[config.mk]
export PLATFORM = ihp-sg13g2
export DESIGN_NAME = fsm_control_multi_flat
export DESIGN_NICKNAME = d
export VERILOG_FILES = /design/src/rtl/fsm_control_multi_pkg.sv /design/src/rtl/fsm_control_multi_if.sv /design/src/rtl/fsm_control_multi_err_capture.sv /design/src/rtl/fsm_control_multi.sv /design/src/flat_wrapper.sv
export SDC_FILE = /design/constraint.sdc
export NUM_CORES = 1
export LEC_CHECK = 0
export BUFFER_PORTS_ARGS = -buffer_cell sg13g2_buf_2
export CAP_MARGIN = 10
export CORE_MARGIN = 20
export CORE_UTILIZATION = 32
export CTS_BUF_LIST = sg13g2_buf_8 sg13g2_buf_16
export DETAILED_ROUTE_END_ITERATION = 16
export MAX_ROUTING_LAYER = Metal4
export SLEW_MARGIN = 0
export SYNTH_ARGS = -nofsm -noshare
export SYNTH_HDL_FRONTEND = slang
export SYNTH_SLANG_ARGS = --single-unit
[constraint.sdc]
create_clock -name clk -period 1.4 [get_ports clk]
set_input_delay 0.14 -clock clk [delete_from_list [all_inputs] [get_ports clk]]
set_output_delay 0.14 -clock clk [all_outputs]
set_load 0.01 [all_outputs]
[src/rtl/fsm_control_multi_pkg.sv]
// ----------------------------------------------------------------------------
// fsm_ctrl_pkg
// Shared definitions for the multi-FIFO flow-control supervisor:
//   STATE_W            width of the encoded state (debug output)
//   ST_RESET..ST_ERROR fixed state encoding visible on the state output
//   state_t            enum built on that encoding, used by the FSM
// ----------------------------------------------------------------------------
package fsm_ctrl_pkg;

  localparam int STATE_W = 3;

  localparam logic [STATE_W-1:0] ST_RESET  = 3'd0;
  localparam logic [STATE_W-1:0] ST_INIT   = 3'd1;
  localparam logic [STATE_W-1:0] ST_IDLE   = 3'd2;
  localparam logic [STATE_W-1:0] ST_ACTIVE = 3'd3;
  localparam logic [STATE_W-1:0] ST_ERROR  = 3'd4;

  typedef enum logic [STATE_W-1:0] {
    S_RESET  = ST_RESET,
    S_INIT   = ST_INIT,
    S_IDLE   = ST_IDLE,
    S_ACTIVE = ST_ACTIVE,
    S_ERROR  = ST_ERROR
  } state_t;

endpackage

[src/rtl/fsm_control_multi_if.sv]
// ----------------------------------------------------------------------------
// fsm_control_multi_if
// Bundles the configuration, FIFO status and supervisor status signals.
//   master : configuration source / FIFO bank side (drives init, thresholds,
//            FIFO_error, FIFO_empty; observes status)
//   slave  : the supervisor (fsm_control_multi)
// Handshake: there is no valid/ready pair; every input is a level sampled on
// each rising clock edge, and every output is a registered level that changes
// only on that edge (or immediately on reset).
// ----------------------------------------------------------------------------
interface fsm_control_multi_if #(
  parameter int NUM_FIFOS = 4,
  parameter int TH_WIDTH  = 4
);
  import fsm_ctrl_pkg::*;

  logic                 init;
  logic [TH_WIDTH-1:0]  umbral_afull;
  logic [TH_WIDTH-1:0]  umbral_aempty;
  logic [NUM_FIFOS-1:0] FIFO_error;
  logic [NUM_FIFOS-1:0] FIFO_empty;

  logic [TH_WIDTH-1:0]  umbrales_afull;
  logic [TH_WIDTH-1:0]  umbrales_aempty;
  logic                 idle;
  logic                 active;
  logic                 error;
  logic                 cfg_err;
  logic [NUM_FIFOS-1:0] error_src;
  logic [STATE_W-1:0]   state;

  modport master (
    output init, umbral_afull, umbral_aempty, FIFO_error, FIFO_empty,
    input  umbrales_afull, umbrales_aempty, idle, active, error, cfg_err,
           error_src, state
  );

  modport slave (
    input  init, umbral_afull, umbral_aempty, FIFO_error, FIFO_empty,
    output umbrales_afull, umbrales_aempty, idle, active, error, cfg_err,
           error_src, state
  );

endinterface

[src/rtl/fsm_control_multi_err_capture.sv]
// ----------------------------------------------------------------------------
// fsm_ctrl_err_capture
// Sticky record of which FIFOs reported an error.
//   clk, reset     clock, asynchronous active-high reset
//   i_capture      load o_error_src with i_fifo_error (entry into ERROR)
//   i_accum        OR i_fifo_error into o_error_src (while in ERROR)
//   i_clear        clear o_error_src (leaving ERROR via init); highest priority
//   i_fifo_error   per-FIFO error levels
//   o_error_src    registered sticky error record
// ----------------------------------------------------------------------------
module fsm_ctrl_err_capture #(
  parameter int NUM_FIFOS = 4
) (
  input  logic                 clk,
  input  logic                 reset,
  input  logic                 i_capture,
  input  logic                 i_accum,
  input  logic                 i_clear,
  input  logic [NUM_FIFOS-1:0] i_fifo_error,
  output logic [NUM_FIFOS-1:0] o_error_src
);

  logic [NUM_FIFOS-1:0] r_error_src;

  always_ff @(posedge clk or posedge reset) begin
    if (reset) begin
      r_error_src <= '0;
    end else if (i_clear) begin
      r_error_src <= '0;
    end else if (i_capture) begin
      r_error_src <= i_fifo_error;
    end else if (i_accum) begin
      r_error_src <= r_error_src | i_fifo_error;
    end
  end

  assign o_error_src = r_error_src;

endmodule

[src/rtl/fsm_control_multi.sv]
// ----------------------------------------------------------------------------
// fsm_control_multi
// Flow-control supervisor for NUM_FIFOS virtual-channel FIFOs. Latches the
// almost-full / almost-empty thresholds while init is high, validates them,
// then tracks IDLE (all FIFOs empty) / ACTIVE and traps FIFO errors in ERROR.
//   clk    system clock
//   reset  asynchronous, active-high
//   bus    fsm_control_multi_if.slave: init, umbral_afull/aempty, FIFO_error,
//          FIFO_empty in; umbrales_afull/aempty, idle, active, error, cfg_err,
//          error_src, state out (all registered)
// ERR_EXIT_INIT = 1 lets init leave ERROR; 0 means only reset leaves ERROR.
// ----------------------------------------------------------------------------
module fsm_control_multi
  import fsm_ctrl_pkg::*;
#(
  parameter int NUM_FIFOS     = 4,
  parameter int TH_WIDTH      = 4,
  parameter bit ERR_EXIT_INIT = 1'b0
) (
  input  logic                   clk,
  input  logic                   reset,
  fsm_control_multi_if.slave     bus
);

  state_t               r_state;
  state_t               w_next;
  logic [TH_WIDTH-1:0]  r_afull;
  logic [TH_WIDTH-1:0]  r_aempty;
  logic [TH_WIDTH-1:0]  w_afull_nxt;
  logic [TH_WIDTH-1:0]  w_aempty_nxt;
  logic                 r_idle;
  logic                 r_active;
  logic                 r_error;
  logic                 r_cfg_err;
  logic                 w_cfg_nxt;
  logic                 w_capture;
  logic                 w_accum;
  logic                 w_clear;
  logic                 w_any_err;
  logic                 w_all_empty;
  logic [NUM_FIFOS-1:0] w_error_src;

  assign w_any_err   = |bus.FIFO_error;
  assign w_all_empty = &bus.FIFO_empty;

  // Next state, next thresholds and error-capture strobes.
  // Priority outside INIT: FIFO error > init > empty status.
  always_comb begin
    w_next       = r_state;
    w_afull_nxt  = r_afull;
    w_aempty_nxt = r_aempty;
    w_cfg_nxt    = r_cfg_err;
    w_capture    = 1'b0;
    w_accum      = 1'b0;
    w_clear      = 1'b0;
    case (r_state)
      S_RESET: w_next = S_INIT;
      S_INIT: begin
        // FIFO_error is deliberately not looked at while configuring.
        if (bus.init) begin
          w_afull_nxt  = bus.umbral_afull;
          w_aempty_nxt = bus.umbral_aempty;
        end else if (r_aempty >= r_afull) begin
          w_next    = S_ERROR;
          w_cfg_nxt = 1'b1;
        end else begin
          w_next = S_IDLE;
        end
      end
      S_IDLE, S_ACTIVE: begin
        if (w_any_err) begin
          w_next    = S_ERROR;
          w_capture = 1'b1;
        end else if (bus.init) begin
          w_next = S_INIT;
        end else if (!w_all_empty) begin
          w_next = S_ACTIVE;
        end else begin
          w_next = S_IDLE;
        end
      end
      S_ERROR: begin
        w_accum = 1'b1;
        // A live FIFO error outranks init, so the exit waits for it to drop.
        if (!w_any_err && ERR_EXIT_INIT && bus.init) begin
          w_next    = S_INIT;
          w_clear   = 1'b1;
          w_cfg_nxt = 1'b0;
        end
      end
      default: w_next = S_RESET;
    endcase
  end

  // Status flags are registered from the next state so they change on the
  // same edge as the state register.
  always_ff @(posedge clk or posedge reset) begin
    if (reset) begin
      r_state   <= S_RESET;
      r_afull   <= '0;
      r_aempty  <= '0;
      r_idle    <= 1'b0;
      r_active  <= 1'b0;
      r_error   <= 1'b0;
      r_cfg_err <= 1'b0;
    end else begin
      r_state   <= w_next;
      r_afull   <= w_afull_nxt;
      r_aempty  <= w_aempty_nxt;
      r_idle    <= (w_next == S_IDLE);
      r_active  <= (w_next == S_ACTIVE);
      r_error   <= (w_next == S_ERROR);
      r_cfg_err <= w_cfg_nxt;
    end
  end

  fsm_ctrl_err_capture #(
    .NUM_FIFOS (NUM_FIFOS)
  ) u_err_capture (
    .clk          (clk),
    .reset        (reset),
    .i_capture    (w_capture),
    .i_accum      (w_accum),
    .i_clear      (w_clear),
    .i_fifo_error (bus.FIFO_error),
    .o_error_src  (w_error_src)
  );

  assign bus.umbrales_afull  = r_afull;
  assign bus.umbrales_aempty = r_aempty;
  assign bus.idle            = r_idle;
  assign bus.active          = r_active;
  assign bus.error           = r_error;
  assign bus.cfg_err         = r_cfg_err;
  assign bus.error_src       = w_error_src;
  assign bus.state           = r_state;

endmodule

[src/flat_wrapper.sv]
// flat-port wrapper written by rule: the top's interface ports become plain ports
module fsm_control_multi_flat import fsm_ctrl_pkg::*;
#(
  parameter int NUM_FIFOS     = 4,
  parameter int TH_WIDTH      = 4,
  parameter bit ERR_EXIT_INIT = 1'b0
)
  (clk, reset, bus_init, bus_umbral_afull, bus_umbral_aempty, bus_FIFO_error, bus_FIFO_empty, bus_umbrales_afull, bus_umbrales_aempty, bus_idle, bus_active, bus_error, bus_cfg_err, bus_error_src, bus_state);
  fsm_control_multi_if #(.NUM_FIFOS(NUM_FIFOS), .TH_WIDTH(TH_WIDTH)) bus_i ();
  input  logic clk;
  input  logic reset;
  input wire logic [$bits(bus_i.init)-1:0] bus_init;
  input wire logic [$bits(bus_i.umbral_afull)-1:0] bus_umbral_afull;
  input wire logic [$bits(bus_i.umbral_aempty)-1:0] bus_umbral_aempty;
  input wire logic [$bits(bus_i.FIFO_error)-1:0] bus_FIFO_error;
  input wire logic [$bits(bus_i.FIFO_empty)-1:0] bus_FIFO_empty;
  output wire logic [$bits(bus_i.umbrales_afull)-1:0] bus_umbrales_afull;
  output wire logic [$bits(bus_i.umbrales_aempty)-1:0] bus_umbrales_aempty;
  output wire logic [$bits(bus_i.idle)-1:0] bus_idle;
  output wire logic [$bits(bus_i.active)-1:0] bus_active;
  output wire logic [$bits(bus_i.error)-1:0] bus_error;
  output wire logic [$bits(bus_i.cfg_err)-1:0] bus_cfg_err;
  output wire logic [$bits(bus_i.error_src)-1:0] bus_error_src;
  output wire logic [$bits(bus_i.state)-1:0] bus_state;
  assign bus_i.init = bus_init;
  assign bus_i.umbral_afull = bus_umbral_afull;
  assign bus_i.umbral_aempty = bus_umbral_aempty;
  assign bus_i.FIFO_error = bus_FIFO_error;
  assign bus_i.FIFO_empty = bus_FIFO_empty;
  assign bus_umbrales_afull = bus_i.umbrales_afull;
  assign bus_umbrales_aempty = bus_i.umbrales_aempty;
  assign bus_idle = bus_i.idle;
  assign bus_active = bus_i.active;
  assign bus_error = bus_i.error;
  assign bus_cfg_err = bus_i.cfg_err;
  assign bus_error_src = bus_i.error_src;
  assign bus_state = bus_i.state;
  fsm_control_multi #(.NUM_FIFOS(NUM_FIFOS), .TH_WIDTH(TH_WIDTH), .ERR_EXIT_INIT(ERR_EXIT_INIT)) u_core (.clk(clk), .reset(reset), .bus(bus_i));
endmodule
**Word-level counts from Yosys, hierarchy flattened**

Index checks and enable logic that the tools add are counted.

- Flip-flop bits (word level): 19
- Latch bits: 0
- RAM bits: 0
- Memory bits (read-only): 0
- Memories: 0

- Add/subtract/negate cells: 0
- Multiply operators: 0
- Divide/modulo/power cells: 0
- Magnitude comparators: 1
- Eq/ne operators: 7
- Shift-type cells: 0
- Mux-type cells: 11
- Bitwise gates (word level): 2
- Reductions and logical operators: 7

Operators with widths:

| operator | number |
|---|---|
| equality test 3 x 2 -> 1 bit (second input constant) | 4 |
| two-way mux 3 bit | 4 |
| case mux 3 bit (4 select lines) | 1 |
| two-way mux 4 bit | 2 |
| equality test 3 bit (second input constant) | 2 |
| greater-or-equal comparator 4 bit | 1 |
| two-way mux 1 bit | 4 |
| bitwise OR 4 bit | 1 |
| AND reduction 4 bit | 1 |
| OR reduction 4 bit | 1 |
| equality test 3 x 1 -> 1 bit (second input constant) | 1 |
| logical NOT 3 bit | 1 |
| AND reduction 3 bit | 1 |
| AND reduction 2 bit | 1 |
| nonzero test 2 bit | 1 |
| OR reduction 2 bit | 1 |
| NOT 1 bit | 1 |

**Depth between registers and ports, before layout**

Gate-level depths: netlist of run 1.

- Depth in word-level cells: 6
- Mapped depth: 4

**Modules after synthesis**

A second synthesis of run 1 with hierarchy kept.

- Cells, all modules: 76
- Area, all modules: 1484.1 um^2

Modules (own cells, without submodules):

| module | times used | cells each | area an instance (um^2) | seq. area each (um^2) |
|---|---|---|---|---|
| fsm_control_multi | 1 | 59 | 1173.9 | 685.8 |
| fsm_ctrl_err_capture | 1 | 17 | 310.3 | 196.0 |

**Worst setup path after synthesis of run 1**

No wires, ideal clock.

- Kind: register -> register
- Start point: reg u_core.r_state[1], in the netlist u_core.bus.state[1]
- End point: reg u_core.r_aempty[3], in the netlist u_core.bus.umbrales_aempty[3]
- Arrival: 676 ps
- Data required time: 1281 ps
- Path slack: 606 ps
- Cell stages (with the launch flop): 5
- Buffers on the path: 1
- Clock period less this slack: 794 ps
- Cell sequence: dfrbpq_1 > nor2_2 > nand3_1 > buf_2 > mux2_1

- Cells in the longest elaborated chain, start to end: 2

RTL lines:

| what | line | text |
|---|---|---|
| from (decl) | fsm_control_multi.sv:25 | `state_t r_state;` |
| from (signal assigned) | fsm_control_multi.sv:107 | `r_state <= w_next;` |
| equality test 3 x 1 -> 1 bit | fsm_control_multi.sv:56 | `case (r_state)` |
| AND reduction 2 bit (no line) | -- |  |
| to (signal assigned) | fsm_control_multi.sv:109 | `r_aempty <= w_aempty_nxt;` |
| to (decl) | fsm_control_multi.sv:28 | `logic [TH_WIDTH-1:0] r_aempty;` |

No other way between the ends.
A chain may end at the register's enable or synchronous reset.

**Worst setup path in the final report of run 1**

- Start point: reg u_core.r_state[1], in the netlist u_core.bus.state[1]
- End point: reg u_core.r_aempty[0], in the netlist u_core.bus.umbrales_aempty[0]

The elaborated chain is that of the path after synthesis.

==> results of run 1 <==
[flip-flops by register name (all words and copies together), names as in the netlist]
name,cells
u_core.bus.umbrales_afull,4
u_core.bus.active,1
u_core.u_err_capture.o_error_src,4
u_core.bus.cfg_err,1
u_core.bus.idle,1
u_core.bus.umbrales_aempty,4
u_core.bus.state,3
[critical path: cells and delay by family, from the launching register on]
kind	cells	cell delay, ns
mux	1	0.18
flops	1	0.21
simple gates	2	0.22
buf+inv	1	0.19
[cells by family (layout without fill, tap and decap cells)]
kind of cell	Yosys count	after routing	share of synthesized area, %
flip-flops	18	18	59.13
buffers and inverters	10	55	4.015
AO/OA/AOI/OAI	16	16	11.30
multiplexers	8	8	9.733
AND/OR/NAND/NOR	25	25	15.82
[area by class of cell]
| class | count | area, µm² |
|---|---|---|
| multi-input cells | 49 | 549.8 |
| repair buffers | 40 | 357.4 |
| clock inverters | 2 | 10.89 |
| clock buffers | 5 | 117.9 |
| fillers | 263 | 2388 |
| inverters | 8 | 43.55 |
| flip-flops and latches | 18 | 881.8 |
[power breakdown]
group / switching (mW) / internal, mW
combinational: 0.308 / 0.341
clock: 0.135 / 0.267
sequential: 0.111 / 1.00
[routing by layer]
| metal | up-vias | routed length, µm | GRT usage, % |
|---|---|---|---|
| Metal1 | 370 | - | - |
| Metal2 | 303 | 1508 | 9.142 |
| Metal3 | 7 | 1511 | 6.779 |
| Metal4 | 0 | 42 | 0 |
| Metal5 | - | 0 | - |
[cell usage after synthesis (all sizes together)]
master	instances	area [µm²]
buf	2	16.33
inv	8	43.55
a221oi	2	29.03
dfrbpq	18	881.8
a21oi	2	23.59
nand2	2	14.52
nor2	6	47.17
or4	1	14.52
nand2b	6	54.43
a22oi	4	43.39
nor2b	4	36.29
or2	3	27.22
o21ai	8	72.58
mux2	8	145.2
nand4	1	10.89
nor4	1	21.77
nand3	1	9.072
[cells in the final DEF, fill, tap and decap left out]
cell / n
a21oi_1: 1
a21oi_2: 1
a221oi_1: 2
a22oi_1: 4
buf_1: 3
buf_2: 37
buf_8: 5
dfrbpq_1: 18
inv_1: 10
mux2_1: 8
nand2_1: 2
nand2b_1: 6
nand3_1: 1
nand4_1: 1
nor2_1: 5
nor2_2: 1
nor2b_1: 4
nor4_2: 1
o21ai_1: 8
or2_1: 3
or4_1: 1
[stage by stage]
stage               hold slack, ns  instances  area (µm²)  total power, mW
floorplan                   0.1958         77        1491            1.502
global placement            0.2745        115        1833            1.763
detailed placement          0.2873        115        1833            1.780
CTS                         0.1818        122        1961            2.192
global route                0.1856        122        1961            2.304
finish                      0.1905        122        1961            2.164
[worst min-delay path by stage]
| stage | end | slack [ns] | cells past startpoint |
|---|---|---|---|
| 6_report | u_core.bus.state[1]$_DFF_PP0_ | 0.19 | 2 |
| 5_1_grt | u_core.bus.umbrales_afull[2]$_DFFE_PP0P_ | 0.19 | 2 |
| 4_1_cts | u_core.bus.state[1]$_DFF_PP0_ | 0.18 | 2 |
| 3_5_place_dp | u_core.bus.cfg_err$_DFFE_PP0P_ | 0.29 | 2 |
| 3_3_place_gp | u_core.bus.cfg_err$_DFFE_PP0P_ | 0.27 | 2 |
| 2_1_floorplan | u_core.bus.state[1]$_DFF_PP0_ | 0.20 | 1 |
==> flow_summary_export.csv, run 1 <==
group,metric,value,unit
status,outcome,"finished, final reports clean",
sta,worst_slew_pin_slew,0.2172,ns
worst_setup_path,cp-endpoint,"u_core.bus.umbrales_aempty[0]$_DFFE_PP0P_",
worst_setup_path,worst-r2r-cell-count,4,
worst_setup_path,critPathLaunchType,"flop",
placed_design,routabilityCongestion,0.6986,
placed_design,dp_hpwl,2555,µm
worst_setup_path,cp_cell_sequence,"nor2_2 -> nand3_1 -> buf_1 -> mux2_1",
sta,pins_over_their_fanout_limit,0,
detailed_routing,drt.antenna.violating_nets,0,
worst_setup_path,critical_path.max_stage_delay,0.21,ns
sta,finalCritPeriodShare,65.64,%
layout,utilization,45.10,%
clocking,cts_resized,0,
global_route,via_count_of_the_first_global_routing_pass,742,
logic_synthesis,synth_cell_type_count,20,
global_route,global_route.overflow_total,0,
floorplanning,core_area,4349,µm²
clocking,cts_sinks,18,
clocking,tritoncts_buffer_count,5,
worst_setup_path,timing.critical_path.from,"u_core.bus.state[1]$_DFF_PP0_",
layout,nNetsFinal,141,
worst_setup_path,worst-r2r-setup-slack,0.48,ns
sta,fin_ws,0.4811,ns
worst_setup_path,crit_path_max_fanout,8,
detailed_routing,num_vias,680,
floorplanning,die_width,108.3,µm
clocking,cts-root-to-sink-buffers,2,
power,power.leakage,162.0,nW
global_route,pin_count_of_the_biggest_net_entering_global_routing,9,
global_route,number_of_antenna_violations_at_the_first_check_in_global_routing,0,
floorplanning,starting_density,34.29,%
worst_setup_path,cpMaxStageDelayCell,"dfrbpq_1",
clocking,worstSkewPairLatency,0.14,ns
detailed_routing,drt_pass1_iterations,3,
worst_setup_path,worstPathRequired,1.42,ns
logic_synthesis,synth-seq-cells,18,
power,irDropWorstVdd,5.307,mV
clocking,clk_root_buffer_cell,"buf_8",
power,power_density,1103,nW/µm²
sta,max_freq,1.088,GHz
sta,final_max_slew_viol_count,0,
layout,insertedDiodeCount,0,
floorplanning,design.die.area,11720,µm²
floorplanning,nWellTaps,0,
logic_synthesis,synth_area,1491,µm²
run,max_cap_viol_count,0,
detailed_routing,number_of_design_rule_violations_left_after_detail_routing,0,
global_route,grt_pass1_wl,4881,µm
layout,synthToLayoutAreaGrowth,31.51,%
min_path,hold_class,"in -> reg",
floorplanning,fp-row-count,17,
floorplanning,dieHeight,108.3,µm
sta,setup_total_negative_slack,0,ns
logic_synthesis,seq_area_frac_synth,59.13,%
worst_setup_path,endpoint_kind_of_the_worst_setup_timing_path,"flop",
worst_setup_path,critical_path.reg2reg.endpoint,"u_core.bus.umbrales_aempty[0]$_DFFE_PP0P_",
floorplanning,num_io_pins,38,
detailed_routing,drc_violation_total_after_the_first_tritonroute_iteration,51,
placed_design,dp_slack,0.4777,ns
logic_synthesis,synthesis.area_per_instance,19.37,µm²
clocking,cts.repair_timing.setup_buffer_count,0,
worst_setup_path,crit_type,"reg -> reg",
sta,final.min_clock_period,0.9189,ns
detailed_routing,postRouteWirelength,3063,µm
clocking,clkTransAtPathRegs,0.02,ns
sta,max-slew-margin-rel,91.34,%
clocking,cts_hold_buffers,0,
logic_synthesis,synthCells,77,
sta,setup_viol,0,
logic_synthesis,synth_warn,1,
clocking,cts-htree-levels,2,
detailed_routing,route.detailed.vias_per_inst,5.574,
worst_setup_path,start_of_the_worst_register_to_register_path,"u_core.bus.state[1]$_DFF_PP0_",
sta,clock-skew-final,0.0009752,ns
detailed_routing,route.detailed.wl_per_inst,25.11,µm
logic_synthesis,mappedNetlistNets,96,
worst_setup_path,worst-endpoint-arrival,0.94,ns
global_route,gr-usage-all-layers,5.460,%
placed_design,place.port_buffers,37,
sta,hold_viol,0,
sta,rsz0062_at_grt,"no",
clocking,tritoncts_clock_tree,"done",
min_path,min-delay-start,"bus_init",
layout,drive_above_1_share,36.89,%
Note: power is estimated with default switching activity, not from simulation.
==> inputs of run 2 (changes only) <==
==> constraint.sdc (replaced) <==
create_clock -name clk -period 0.8 [get_ports clk]
set_input_delay 0.08 -clock clk [delete_from_list [all_inputs] [get_ports clk]]
set_output_delay 0.08 -clock clk [all_outputs]
set_load 0.01 [all_outputs]
==> run 2 against run 1 <==
  * Utilization increased by 3.9 points
  * Count of clock-buffer cells in the layout unchanged
  * Sequential share of layout area down 3.2 points
  * Critical path depth is 1 higher
  * Combinational power up 120%
  * Largest power group unchanged
  * Largest cell class unchanged
  * Fmax rose by 14%
  * Sequential cell count stayed put
  * Highest routed layer unchanged
  * The run now ends with negative setup slack unresolved
  * Hold slack got worse by 0.062 ns
  * Register-to-register slack got worse by 0.49 ns
  * Via count grew 4.4%
==> flow_summary_export.csv, run 2 (synthesis gave the netlist of run 1 again) <==
group,metric,value,unit
floorplanning,core_area,4349,µm²
clocking,cts-htree-levels,2,
layout,layout.cells.most_common,"buf_2",
sta,max_freq,1.239,GHz
worst_setup_path,cp_top_family,"simple AND/OR/NAND/NOR gates",
placed_design,routabilityCongestion,0.7073,
floorplanning,num_io_pins,38,
sta,max-slew-margin-rel,91.98,%
layout,synthToLayoutAreaGrowth,42.82,%
worst_setup_path,crit_path_max_fanout,4,
detailed_routing,route.detailed.wl_per_inst,23.54,µm
power,power_density,1884,nW/µm²
placed_design,placed_area,1938,µm²
detailed_routing,drt.antenna.violating_nets,0,
global_route,via_count_of_the_first_global_routing_pass,812,
sta,fin_ws,-0.007260,ns
run,max_cap_viol_count,0,
sta,finalCritPeriodShare,100.9,%
status,outcome,"finished with violations",
layout,insertedDiodeCount,0,
worst_setup_path,critical_path.max_stage_delay,0.19,ns
floorplanning,dieHeight,108.3,µm
clocking,cts-root-to-sink-buffers,2,
layout,final.fill_count,268,
sta,setup_viol,1,
layout,seqCellArea,889.1,µm²
worst_setup_path,endpoint_kind_of_the_worst_setup_timing_path,"flop",
min_path,hold_class,"in -> reg",
sta,worst_slew_pin_slew,0.2011,ns
sta,hold_viol,0,
global_route,number_of_antenna_violations_at_the_first_check_in_global_routing,0,
layout,final_cell_count_no_fill,139,
detailed_routing,postRouteWirelength,3272,µm
worst_setup_path,critPathLaunchType,"flop",
power,irDropWorstVdd,22.11,mV
layout,nNetsFinal,158,
detailed_routing,drc_violation_total_after_the_first_tritonroute_iteration,20,
floorplanning,die_width,108.3,µm
worst_setup_path,cpMaxStageDelayCell,"dfrbpq_2",
power,power.leakage,151.0,nW
status,failing_checks,"negative setup slack",
sta,final_max_slew_viol_count,0,
clocking,tritoncts_buffer_count,5,
min_path,min_delay_path_depth,2,
floorplanning,starting_density,34.29,%
placed_design,dp_hpwl,2675,µm
clocking,cts_hold_buffers,0,
clocking,cts_sinks,18,
clocking,clkTransAtPathRegs,0.02,ns
sta,final.min_clock_period,0.8073,ns
clocking,worstSkewPairLatency,0.14,ns
detailed_routing,drt_pass1_iterations,4,
floorplanning,fp-row-count,17,
global_route,global_route.overflow_total,0,
sta,final.hold.worst_slack,0.1285,ns
sta,rsz0062_at_grt,"yes",
sta,pins_over_their_fanout_limit,0,
worst_setup_path,worst-r2r-setup-slack,-0.007,ns
global_route,gr-usage-all-layers,5.750,%
clocking,tritoncts_clock_tree,"done",
worst_setup_path,cp_cell_sequence,"nand2b_2 -> buf_2 -> nor4_2 -> o21ai_1 -> a21oi_2",
worst_setup_path,worst-endpoint-arrival,0.82,ns
global_route,pin_count_of_the_biggest_net_entering_global_routing,9,
clocking,clk_root_buffer_cell,"buf_8",
worst_setup_path,worst-r2r-cell-count,5,
worst_setup_path,worstSetupPathDepth,5,
power,total_power,4.012,mW
detailed_routing,number_of_design_rule_violations_left_after_detail_routing,0,
global_route,grt_pass1_wl,5184,µm
worst_setup_path,worstPathBufferInverterCount,1,
detailed_routing,route.detailed.vias_per_inst,5.108,
layout,postLayoutCellArea,2130,µm²
placed_design,numPlacedInstances,128,
placed_design,place.port_buffers,37,
layout,layout.cells.most_common_list,"buf_2 (42), buf_1 (14), dfrbpq_1 (14), inv_1 (10)",
layout,drive_above_1_share,41.73,%
sta,clock-skew-final,0.001011,ns
floorplanning,nWellTaps,0,
floorplanning,design.die.area,11720,µm²
worst_setup_path,crit_type,"reg -> reg",
worst_setup_path,worstPathRequired,0.82,ns
layout,utilization,48.98,%
layout,multi_input_comb_area,562.5,µm²
detailed_routing,num_vias,710,
## run 2: cell types whose count changed in the layout (fill, tap and decap cells not counted), sizes merged
cell and change:
buf +17
## run 2: final timing paths
path | from | end
max in group asynchronous | reset | u_core.bus.umbrales_aempty[3]$_DFFE_PP0P_
hold / removal | bus_init | u_core.bus.active$_DFF_PP0_
setup reg to reg | u_core.bus.state[2]$_DFF_PP0_ | u_core.bus.idle$_DFF_PP0_
hold reg to reg | u_core.bus.cfg_err$_DFFE_PP0P_ | u_core.bus.cfg_err$_DFFE_PP0P_
setup / recovery | u_core.bus.state[2]$_DFF_PP0_ | u_core.bus.idle$_DFF_PP0_
min in group asynchronous | reset | u_core.u_err_capture.o_error_src[3]$_DFFE_PP0P_
## run 2: per-layer routing
layer,wire (µm),GRT usage (%),vias up
Metal1,-,-,403
Metal2,1660,9.304,305
Metal3,1580,7.379,2
Metal4,31,0,0
Metal5,0,-,-
## run 2: what timing repair did
action	CTS	global route
resized for setup	4	7
endpoints found under the setup margin	8	16
setup buffers	3	1
pin swaps	3	8
## run 2: cell type report
cell class / count / share of cell area, %
repair buffers: 57 / 23.76
multi-input cells: 49 / 26.41
clock inverters: 2 / 0.5111
flip-flops and latches: 18 / 41.74
clock buffers: 5 / 5.537
inverters: 8 / 2.044
## run 2: per-stage QoR
| step | setup slack, ns | setup TNS [ns] |
|---|---|---|
| finish | -0.007260 | -0.007260 |
| global route | -0.06633 | -0.2788 |
| CTS | 0.001348 | 0 |
| detailed placement | -0.06803 | -0.2879 |
| global placement | -0.03133 | -0.07969 |
| floorplan | 0.005653 | 0 |
## run 2: report_power, final
group	internal (mW)	switching [mW]	total (mW)
Combinational	0.760	0.647	1.41
Sequential	1.77	0.134	1.90
Clock	0.467	0.236	0.702
Total	3.00	1.02	4.01
==> inputs of run 3 (changes only) <==
--- a/config.mk
+++ b/config.mk
@@ -11,7 +11,6 @@
 export CORE_UTILIZATION = 32
 export CTS_BUF_LIST = sg13g2_buf_8 sg13g2_buf_16
 export DETAILED_ROUTE_END_ITERATION = 16
-export MAX_ROUTING_LAYER = Metal4
 export SLEW_MARGIN = 0
 export SYNTH_ARGS = -nofsm -noshare
 export SYNTH_HDL_FRONTEND = slang
==> run 3 against run 2 <==
  * The run still ends with negative setup slack unresolved
  * Total power barely moved
  * Sequential cell count did not move
  * Critical endpoint unchanged
  * Largest cell class unchanged
  * Non-clock buffer count did not move
  * Routed wire length fell by 0.18%
==> flow_summary_export.csv, run 3 (synthesis gave the netlist of run 1 again) <==
group,metric,value,unit
status,outcome,"finished with violations",
status,failing_checks,"negative setup slack",
worst_setup_path,critPathLaunchType,"flop",
global_route,via_count_of_the_first_global_routing_pass,812,
worst_setup_path,worst-endpoint-arrival,0.82,ns
min_path,hold_class,"in -> reg",
min_path,min-delay-start,"bus_init",
clocking,clkTransAtPathRegs,0.02,ns
worst_setup_path,cp-endpoint,"u_core.bus.idle$_DFF_PP0_",
floorplanning,nWellTaps,0,
sta,worst_slew_pin_slew,0.2035,ns
detailed_routing,route.detailed.wl_per_inst,23.50,µm
run,max_cap_viol_count,0,
sta,max_freq,1.241,GHz
clocking,worstSkewPairLatency,0.14,ns
sta,clock-skew-final,0.001220,ns
worst_setup_path,timing.critical_path.from,"u_core.bus.state[2]$_DFF_PP0_",
sta,finalCritPeriodShare,100.7,%
layout,layout.cells.most_common,"buf_2",
clocking,cts_hold_buffers,0,
sta,final.min_clock_period,0.8058,ns
floorplanning,core_area,4349,µm²
floorplanning,fp-row-count,17,
power,total_power,4.014,mW
detailed_routing,drt_pass1_iterations,4,
layout,drive_above_1_share,41.73,%
worst_setup_path,worst-r2r-setup-slack,-0.006,ns
placed_design,routabilityCongestion,0.5667,
worst_setup_path,crit_path_max_fanout,4,
sta,rsz0062_at_grt,"yes",
worst_setup_path,endpoint_kind_of_the_worst_setup_timing_path,"flop",
sta,final.hold.worst_slack,0.1284,ns
clocking,tritoncts_clock_tree,"done",
detailed_routing,route.detailed.vias_per_inst,5.108,
layout,synthToLayoutAreaGrowth,42.82,%
sta,max-slew-margin-rel,91.88,%
worst_setup_path,start_of_the_worst_register_to_register_path,"u_core.bus.state[2]$_DFF_PP0_",
worst_setup_path,crit_type,"reg -> reg",
clocking,cts-root-to-sink-buffers,2,
power,power_density,1884,nW/µm²
detailed_routing,num_vias,710,
global_route,gr-usage-all-layers,4.111,%
clocking,tritoncts_buffer_count,5,
layout,layout.cells.most_common_list,"buf_2 (42), buf_1 (14), dfrbpq_1 (14), inv_1 (10)",
global_route,grt_pass1_wl,5169,µm
clocking,cts-htree-levels,2,
sta,pins_over_their_fanout_limit,0,
global_route,pin_count_of_the_biggest_net_entering_global_routing,9,
clocking,cts_sinks,18,
floorplanning,design.die.area,11720,µm²
placed_design,place.port_buffers,37,
detailed_routing,drc_violation_total_after_the_first_tritonroute_iteration,22,
worst_setup_path,worst-r2r-cell-count,5,
sta,final_max_slew_viol_count,0,
power,irDropWorstVdd,21.97,mV
sta,fin_ws,-0.005826,ns
clocking,clk_root_buffer_cell,"buf_8",
global_route,global_route.overflow_total,0,
placed_design,dp_hpwl,2675,µm
floorplanning,dieHeight,108.3,µm
worst_setup_path,critical_path.reg2reg.endpoint,"u_core.bus.idle$_DFF_PP0_",
floorplanning,die_width,108.3,µm
global_route,number_of_antenna_violations_at_the_first_check_in_global_routing,0,
sta,setup_viol,1,
layout,insertedDiodeCount,0,
worst_setup_path,worstPathRequired,0.82,ns
detailed_routing,number_of_design_rule_violations_left_after_detail_routing,0,
sta,hold_viol,0,
detailed_routing,drt.antenna.violating_nets,0,
floorplanning,num_io_pins,38,
detailed_routing,postRouteWirelength,3266,µm
layout,final.fill_count,267,
power,power.leakage,151.4,nW
floorplanning,starting_density,34.29,%
layout,nNetsFinal,158,
-- run 3: what timing repair did --
action                                 in CTS  in global routing
resized for setup                           4                  7
setup endpoints to repair                   8                 16
endpoints found under the hold margin       0                  0
setup buffers                               3                  1
pin swaps                                   3                  8
-- run 3: worst max-delay path: stages, from the launching register on --
cell and delay, ns:
dfrbpq_2 0.19, nand2b_2 0.12, buf_2 0.09, nor4_2 0.12, o21ai_1 0.10, a21oi_2 0.06
-- run 3: worst min-delay path by stage --
stage | endpoint | slack, ns | depth (start not counted)
global route | u_core.bus.umbrales_aempty[2]$_DFFE_PP0P_ | 0.13 | 2
detailed placement | u_core.bus.active$_DFF_PP0_ | 0.27 | 2
floorplan | u_core.bus.state[1]$_DFF_PP0_ | 0.14 | 1
finish | u_core.bus.active$_DFF_PP0_ | 0.13 | 2
CTS | u_core.bus.active$_DFF_PP0_ | 0.12 | 2
global placement | u_core.bus.active$_DFF_PP0_ | 0.27 | 2
-- run 3: power breakdown --
| part | internal (mW) | switching [mW] | total [mW] |
|---|---|---|---|
| Clock | 0.467 | 0.236 | 0.702 |
| Sequential | 1.77 | 0.134 | 1.90 |
| Combinational | 0.760 | 0.649 | 1.41 |
| Total | 3.00 | 1.02 | 4.01 |
-- run 3: cell type report --
type | count | area [µm²] | area share [%]
multi-input combinational | 49 | 562.5 | 26.41
timing repair buffer | 57 | 506.2 | 23.76
clock buffer | 5 | 117.9 | 5.537
clock inverter | 2 | 10.89 | 0.5111
inverter | 8 | 43.55 | 2.044
sequential | 18 | 889.1 | 41.74
-- run 3: stage by stage --
| stage | TNS [ns] | setup WS [ns] | util, % | cells | area, µm² |
|---|---|---|---|---|---|
| after detailed placement | -0.2879 | -0.06803 | 44.56 | 128 | 1938 |
| after global placement | -0.07969 | -0.03133 | 44.56 | 128 | 1938 |
| final | -0.005826 | -0.005826 | 48.98 | 139 | 2130 |
| after CTS | 0 | 0.001348 | 48.27 | 138 | 2099 |
| after global routing | -0.2715 | -0.06604 | 48.98 | 139 | 2130 |
| after floorplan | 0 | 0.005653 | - | 77 | 1491 |
-- run 3: per-layer routing --
layer	global-route usage, %	wire (µm)	part of all wire, %
Metal2	9.223	1637	50
Metal3	7.409	1597	49
Metal4	0	31	0.95
Metal5	0	0	0
